$ cat src/rtl/etapa_fetch.sv
// etapa_fetch -- instruction-fetch stage in front of the 128-byte instruction ROM.
//
// The stage owns the program counter and drives it straight onto the ROM
// address. Because the ROM is combinational, the four bytes for the current
// PC arrive in the same cycle. They are captured into a 32-bit instruction
// register and offered to the decoder over a valid/ready handshake.
//
// Ports:
//   clk          system clock; all state changes on the rising edge
//   reset        synchronous, active-high reset (dominates everything)
//   Direccion    ROM address (the PC register)
//   B1..B4       ROM bytes at Direccion..Direccion+3 (B1 most significant)
//   SaltoEn      branch/jump redirect request from execute
//   DirSalto     branch target address (used unaligned as given)
//   Listo_dec    decoder ready
//   Instruccion  instruction register {B1,B2,B3,B4}
//   InstrValida  Instruccion holds an instruction not yet accepted
//   Detenido     stage is halted
//   CuentaInstr  saturating count of instructions accepted by the decoder
module etapa_fetch #(
  parameter int          ADDR_W   = 7,
  parameter int unsigned RESET_PC = 0,
  parameter int unsigned PC_STEP  = 4,
  parameter logic [7:0]  HALT_OP  = 8'hFF
) (
  input  logic              clk,
  input  logic              reset,
  output logic [ADDR_W-1:0] Direccion,
  input  logic [7:0]        B1,
  input  logic [7:0]        B2,
  input  logic [7:0]        B3,
  input  logic [7:0]        B4,
  input  logic              SaltoEn,
  input  logic [ADDR_W-1:0] DirSalto,
  input  logic              Listo_dec,
  output logic [31:0]       Instruccion,
  output logic              InstrValida,
  output logic              Detenido,
  output logic [15:0]       CuentaInstr
);

  typedef enum logic {FETCH, HALT} state_t;

  state_t            state, state_nxt;
  logic [ADDR_W-1:0] pc_p0;
  logic [31:0]       instr_p1;
  logic              vld_p1;
  logic [15:0]       cnt_p1;

  logic acc;
  logic load;
  logic redirect;
  logic is_halt;

  function automatic logic [15:0] sat_inc(input logic [15:0] v);
    return (v == 16'hFFFF) ? v : v + 16'd1;
  endfunction

  function automatic logic [ADDR_W-1:0] pc_next(input logic [ADDR_W-1:0] pc);
    // Wraps naturally at 2^ADDR_W.
    return pc + ADDR_W'(PC_STEP);
  endfunction

  assign acc      = vld_p1 & Listo_dec;
  assign redirect = (state == FETCH) & SaltoEn;
  // A new word may enter only when the register is empty or being drained.
  assign load     = (state == FETCH) & ~SaltoEn & (~vld_p1 | Listo_dec);
  assign is_halt  = (B1 == HALT_OP);

  always_comb begin
    state_nxt = state;
    if (load && is_halt) state_nxt = HALT;
  end

  // Stage p0 -> p1: PC / ROM address to instruction register
  always_ff @(posedge clk) begin
    if (reset) begin
      state    <= FETCH;
      pc_p0    <= ADDR_W'(RESET_PC);
      instr_p1 <= 32'd0;
      vld_p1   <= 1'b0;
      cnt_p1   <= 16'd0;
    end else begin
      state <= state_nxt;
      if (acc) cnt_p1 <= sat_inc(cnt_p1);
      if (redirect) begin
        // Flush: the held word is dropped, the target is fetched next cycle.
        pc_p0  <= DirSalto;
        vld_p1 <= 1'b0;
      end else if (load) begin
        instr_p1 <= {B1, B2, B3, B4};
        vld_p1   <= 1'b1;
        // The halt word itself is delivered, but the PC stays on it.
        if (!is_halt) pc_p0 <= pc_next(pc_p0);
      end else if (acc) begin
        vld_p1 <= 1'b0;
      end
    end
  end

  assign Direccion   = pc_p0;
  assign Instruccion = instr_p1;
  assign InstrValida = vld_p1;
  assign Detenido    = (state == HALT);
  assign CuentaInstr = cnt_p1;

endmodule

$ cat config.mk
export PLATFORM = ihp-sg13g2
export DESIGN_NAME = etapa_fetch
export DESIGN_NICKNAME = d
export VERILOG_FILES = /design/src/rtl/etapa_fetch.sv
export SDC_FILE = /design/constraint.sdc
export NUM_CORES = 1
export LEC_CHECK = 0
export BUFFER_PORTS_ARGS = -buffer_cell sg13g2_buf_2
export CAP_MARGIN = 40
export CORE_ASPECT_RATIO = 1.75
export CORE_MARGIN = 20
export CORE_UTILIZATION = 40
export CTS_CLUSTER_DIAMETER = 150
export DETAILED_ROUTE_END_ITERATION = 16
export GPL_TIMING_DRIVEN = 0
export PLACE_DENSITY = 0.78
export SLEW_MARGIN = 25
export SYNTH_ARGS = -nofsm -noshare
export SYNTH_HDL_FRONTEND = slang
export SYNTH_SLANG_ARGS = --single-unit
$ cat constraint.sdc
create_clock -name clk -period 1.3 [get_ports clk]
set_input_delay 0.13 -clock clk [delete_from_list [all_inputs] [get_ports clk]]
set_output_delay 0.13 -clock clk [all_outputs]
set_load 0.01 [all_outputs]
==> results of run 1 <==
[worst max-delay path: stages, from the launching register on]
cell      delay, ns
dfrbpq_1       0.24
nand4_1        0.14
buf_4          0.12
or4_1          0.25
nor2_1         0.14
mux2_1         0.19
[cells in the mapped netlist]
library cell	number
tiehi	1
xnor2_1	1
or3_1	3
a221oi_1	6
nor4_2	1
and3_1	3
nor4_1	2
mux2_1	2
nor2b_1	5
or4_1	1
and4_1	7
a21oi_1	47
inv_1	7
nand4_1	6
nor3_1	15
o21ai_1	13
nand2_1	76
a21o_1	1
nand2b_1	1
a21oi_2	1
and2_1	4
nand3_1	5
dfrbpq_1	57
nor2_1	11
or4_2	2
buf_1	15
[path summary, 6_finish.rpt]
check,endpoint,cells after the start
worst max-delay path,CuentaInstr[10],5
worst min-delay path,Instruccion[21],3
worst min register to register,Direccion[0],2
worst max register to register,CuentaInstr[10],5
[stage by stage]
step / util, % / setup TNS [ns] / cell area (sq um) / power (mW) / hold WS, ns
floorplan: - / 0 / 5300 / 2.631 / 0.2358
global placement: 53.29 / -0.6756 / 6189 / 2.768 / 0.2854
detailed placement: 54.10 / -0.7818 / 6283 / 2.788 / 0.2903
CTS: 61.62 / 0 / 7156 / 5.353 / 0.0002779
global route: 62.35 / 0 / 7241 / 5.487 / 0.0005229
finish: 62.35 / 0 / 7241 / 5.319 / 0.01544
[state kept, by name, indices dropped and copies added, names as in the netlist]
name         count
Direccion        7
CuentaInstr     16
Detenido         1
InstrValida      1
Instruccion     32
[logic make-up after synthesis]
| group | share of synthesized area (%) |
|---|---|
| xor+xnor | 0.2966 |
| mux | 0.7416 |
| compound gates | 13.46 |
| simple gates | 25.29 |
| other cells | 0.1483 |
| buf+inv | 3.003 |
| flops | 57.06 |
[layout make-up]
cell class	instances	area, sq um
inverter	7	38.10
multi-input combinational	213	1958
clock buffer	17	749.3
tie	57	413.7
sequential	57	2794
fill	596	4373
timing repair buffer	123	1141
buffer	15	108.9
clock inverter	7	38.10
[routing by layer]
| metal | share of wire, % | up-vias |
|---|---|---|
| Metal1 | - | 1417 |
| Metal2 | 60 | 1160 |
| Metal3 | 39 | 30 |
| Metal4 | 1.3 | 0 |
| Metal5 | 0 | - |
[repair_timing]
| action | 4_1_cts | 5_1_grt |
|---|---|---|
| resized for setup | 4 | 3 |
| setup buffers | 2 | 4 |
| endpoints found under the setup margin | 35 | 26 |
| cloned | 0 | 0 |
| pin swaps | 2 | 1 |
| hold endpoints to repair | 3 | 3 |
| hold buffers | 3 | 3 |
[power groups by stage]
stage / clock network [mW] / registers [mW] / logic (mW)
2_1_floorplan: 0 / 2.52 / 0.108
3_5_place_dp: 0 / 2.52 / 0.273
6_report: 2.53 / 2.50 / 0.289
4_1_cts: 2.57 / 2.50 / 0.282
3_3_place_gp: 0 / 2.51 / 0.256
5_1_grt: 2.66 / 2.50 / 0.321
==> summary.md, run 1 <==
| Metric | Value |
|---|---|
| Min Tclk post-route | 1.199 ns |
| CTS Sinks | 57 |
| Fin crit share | 92.22% |
| Setup slack, reg-to-reg | 0.10 ns |
| Syn avg cell area | 16.70 sq um |
| Setup slack at placement | -0.04655 ns |
| GRT Total Usage | 7.478% |
| RR Startpoint | CuentaInstr[5] |
| Max clock buf depth | 2 |
| Unrepaired setup endpoints after global routing | false |
| Pins over their fanout limit | 1 |
| Top cell type by total area after synthesis | dfrbpq_1 |
| PnR worst setup slack | 0.1012 ns |
| Total iterations of the first detailed-routing run | 4 |
| GRT Max-Usage Layer | Metal2 |
| Metal4 Track Usage GR | 0% |
| LEAKAGE | 324.4 nW |
| FMAX | 834.1 MHz |
| Total CTS buffers | 17 |
| DRT Wirelength | 12.00 mm |
| Failing checks | max-fanout violations |
| Cell area after synthesis | 4893 sq um |
| Kind of critical path | flip-flop to flip-flop |
| Hold Vio Cnt, Final | 0 |
| Initial Util | 42.13% |
| CTS tree | done |
| Vias per std cell | 5.256 |
| Antenna cells | 0 |
| Hold Path Class | primary input to flip-flop |
| # rows | 37 |
| Via count | 2607 |
| Worst Path Arrival | 1.37 ns |
| Gpl congestion | 0.5528 |
| Yosys top cell area share | 57.06% |
| Rel. slew slack | 85.26% |
| GR Overflow Total | 0 |
| Layout Nets | 534 |
| Vias in the first global route | 2638 |
| Post-Syn Instances | 293 |
| Reg clk slew, reported paths | 0.03 ns |
| Comb pwr share | 5.4% |
| Pwr dens | 734.6 nW/um^2 |
| Pin count of the biggest net entering global routing | 17 |
| Antenna viol nets, final | 0 |
| Synth warn | 1 |
| Commonest non-fill, non-tap cells in the layout | buf_2 (103), nand2_1 (76), tiehi (57), dfrbpq_1 (56), a21oi_1 (47) |
| Number of synthesized register bits | 57 |
| Core area | 11610 sq um |
| Die W | 123.6 microns |
| Detailed Place HPWL | 9.521 mm |
| Die area | 23030 sq um |
| Clock skew | 0.004904 ns |
| VDD IR max | 11060 uV |
| Area contributors post-synth | dfrbpq_1 (57%), nand2_1 (11%), a21oi_1 (8.7%) |
| Critical path launch point type | flip-flop |
| Max-cap violations | 0 |
| Non-filler cells, final | 496 |
| Initial antenna violation count | 0 |
| Sequential Power Share | 46.9% |
| Global-route wire length before repair | 18.17 mm |
| Share of cells above drive strength 1 | 25.81% |
| Tap cells | 0 |
| Internal power | 4.444 mW |
| DR DRC count | 0 |
| Placed Cells incl. Taps | 460 |
| Post-synthesis sequential area ratio | 57.06% |
| Required time of the critical path | 1.47 ns |
| Max Slew Vio Count | 0 |
| WL Metal2 | 7.200 mm |
| H-tree levels | 4 |
| Number of I/O pins | 100 |
| DR WL Metal3 | 4.638 mm |
| Netlist cell types | 26 |
| Sw frac | 16.44% |
| Worst slew pin tran | 0.3696 ns |
| GRT Metal2 Usage | 21.19% |
| Root Driver | buf_8 |
| Worst skew pair latency | 0.29 ns |
| Outcome | finished, violations left |
| Psw | 0.8746 mW |
| Initial drt markers | 131 |
| Most common cell after layout, fill and taps aside | buf_2 |
| WL Metal4 | 157 microns |
| CP endpoint kind | flip-flop |
| Area delta synth->final | 47.98% |
| WL/cell | 24.18 microns |
| PortBufs | 98 |
| Crit path launch | CuentaInstr[5] |
| Final-report setup violation count | 0 |
| Clock power share | 47.6% |
| Die height | 186.3 microns |
| Crit-path max FO | 7 |
| Hold_sp | B2[5] |
| GR Util Metal3 | 10.27% |
No activity file was read; power rests on OpenSTA's default activity.
==> inputs of run 2 (changes only) <==
--- a/config.mk
+++ b/config.mk
@@ -9,11 +9,11 @@
 export CAP_MARGIN = 40
 export CORE_ASPECT_RATIO = 1.75
 export CORE_MARGIN = 20
-export CORE_UTILIZATION = 40
+export CORE_UTILIZATION = 51
 export CTS_CLUSTER_DIAMETER = 150
 export DETAILED_ROUTE_END_ITERATION = 16
 export GPL_TIMING_DRIVEN = 0
-export PLACE_DENSITY = 0.78
+export PLACE_DENSITY = 0.93
 export SLEW_MARGIN = 25
 export SYNTH_ARGS = -nofsm -noshare
 export SYNTH_HDL_FRONTEND = slang
==> run 2 against run 1 <==
Net effect:
- the flow still finishes with violations (max-fanout violations)
- clock skew fell by 0.00081 ns
- wire length is 26% higher
- largest cell class unchanged
- die area shrank 16%
==> summary.md, run 2 (synthesized netlist as in run 1, its figures left out) <==
| Metric | Value |
|---|---|
| LEAKAGE | 178.2 nW |
| Pwr dens | 594.0 nW/um^2 |
| Unrepaired setup endpoints after global routing | true |
| VDD IR max | 8631 uV |
| Area delta synth->final | 49.54% |
| Hold Path Class | primary input to flip-flop |
| Layout Nets | 559 |
| Via count | 3099 |
| Pin count of the biggest net entering global routing | 17 |
| RR Startpoint | InstrValida |
| Max-cap violations | 0 |
| GRT Max-Usage Layer | Metal2 |
| Share of cells above drive strength 1 | 25.34% |
| GR Util Metal3 | 14.27% |
| Min Tclk post-route | 1.256 ns |
| Die height | 169.6 microns |
| Hold_sp | B4[2] |
| Detailed Place HPWL | 9.293 mm |
| Slowest stage delay, CP | 0.22 ns |
| Gpl congestion | 0.5664 |
| Required time of the critical path | 1.50 ns |
| Pins over their fanout limit | 1 |
| Tot Pwr | 4.346 mW |
| Vias in the first global route | 2986 |
| Tap cells | 0 |
| GR Overflow Total | 0 |
| Worst skew pair latency | 0.33 ns |
| Global-route wire length before repair | 22.05 mm |
| Max FFs per register | 32 |
| Kind of critical path | flip-flop to flip-flop |
| Crit-path max FO | 8 |
| DR DRC count | 0 |
| Core area | 9161 sq um |
| DRT Wirelength | 15.12 mm |
| Crit-path cells | nor2b_2, buf_1, nor3_2, buf_1, buf_2, nand2_1, a21oi_1 |
| Fin crit share | 96.58% |
| Die area | 19340 sq um |
| Worst Path Arrival | 1.45 ns |
| Outcome | finished, violations left |
| Initial drt markers | 264 |
| Metal4 Track Usage GR | 1.201% |
| WL/cell | 29.02 microns |
| Crit path launch | InstrValida |
| Design area | 7317 sq um |
| Antenna viol nets, final | 0 |
| Rel. slew slack | 83.92% |
| Area after DPL | 6283 sq um |
| Critical path launch point type | flip-flop |
| Most common cell after layout, fill and taps aside | buf_2 |
| Antenna cells | 0 |
| Die W | 114.0 microns |
| Non-filler cells, final | 521 |
| CP endpoint kind | flip-flop |
| Hold Vio Cnt, Final | 0 |
| Clock skew | 0.004090 ns |
| Placed Cells incl. Taps | 460 |
| PortBufs | 98 |
| FMAX | 796.4 MHz |
| Max Slew Vio Count | 0 |
| Top cell by count, worst path | buf_1 |
| Final-report setup violation count | 0 |
| GRT Metal2 Usage | 30.45% |
| Commonest non-fill, non-tap cells in the layout | buf_2 (107), nand2_1 (76), dfrbpq_1 (57), tiehi (57), a21oi_1 (47) |
| # rows | 33 |
| Root Driver | buf_4 |
| Failing checks | max-fanout violations |
| Vias per std cell | 5.948 |
| CTS Sinks | 57 |
| Initial Util | 53.42% |
| CP max stage cell | dfrbpq_1 |
| CTS tree | done |
| Worst slew pin tran | 0.4032 ns |
| Total CTS buffers | 17 |
| H-tree levels | 4 |
| Total iterations of the first detailed-routing run | 5 |
| Number of I/O pins | 100 |
| Reg clk slew, reported paths | 0.03 ns |
| Top cell family by delay on the critical path | buffers and inverters |
| GRT Total Usage | 11.00% |
| Buf/Inv on CP | 3 |
| Max clock buf depth | 2 |
| Initial antenna violation count | 0 |
==> run 2: layout make-up <==
cell class | instances | area, sq um
Buffer | 14 | 105.2
Clock buffer | 17 | 391.9
Clock inverter | 7 | 38.10
Fill cell | 335 | 1843
Inverter | 7 | 39.92
Multi-Input combinational cell | 213 | 1958
Sequential cell | 57 | 2792
Tie cell | 57 | 413.7
Timing Repair Buffer | 149 | 1579
==> run 2: report_power, final <==
group,switching [mW],internal (mW)
logic,0.194,0.172
clock network,0.543,0.941
registers,0.0359,2.46
==> run 2: timing repair <==
| item | CTS | global route |
|---|---|---|
| pin swaps | 2 | 1 |
| endpoints found under the setup margin | 28 | 36 |
| hold buffers | 33 | 0 |
| setup buffers | 2 | 3 |
| gates cloned | 0 | 0 |
| resized for setup | 2 | 10 |
| endpoints found under the hold margin | 33 | 0 |
==> run 2: path summary, 6_finish.rpt <==
kind | end | slack (ns) | cells past startpoint
hold reg to reg | Instruccion[24] | 0.30 | 2
hold / removal | Instruccion[2] | 0.02 | 3
setup reg to reg | Instruccion[7] | 0.04 | 7
setup / recovery | Instruccion[7] | 0.04 | 7
==> run 2: tightest hold or removal path, stage by stage <==
cell and delay [ns]:
buf_2 0.06, nand2_1 0.04, a21oi_1 0.08
==> run 2: routing by layer <==
metal	part of all wire, %	wire length (microns)	up-vias
Metal3	38	5738	190
Metal1	-	-	1462
Metal5	0	0	-
Metal4	8.3	1260	0
Metal2	54	8120	1447
==> run 2: per-stage QoR <==
stage          util, %  setup slack, ns  setup TNS, ns  hold WS [ns]
2_1_floorplan        -           0.1093              0        0.2358
3_3_place_gp     67.56          -0.1055        -0.6743        0.2847
3_5_place_dp     68.59         -0.06401        -0.4491        0.2903
4_1_cts          79.52          0.01059              0      0.008696
5_1_grt          79.88         -0.01806       -0.02999       0.01205
6_report         79.88          0.04440              0       0.01824
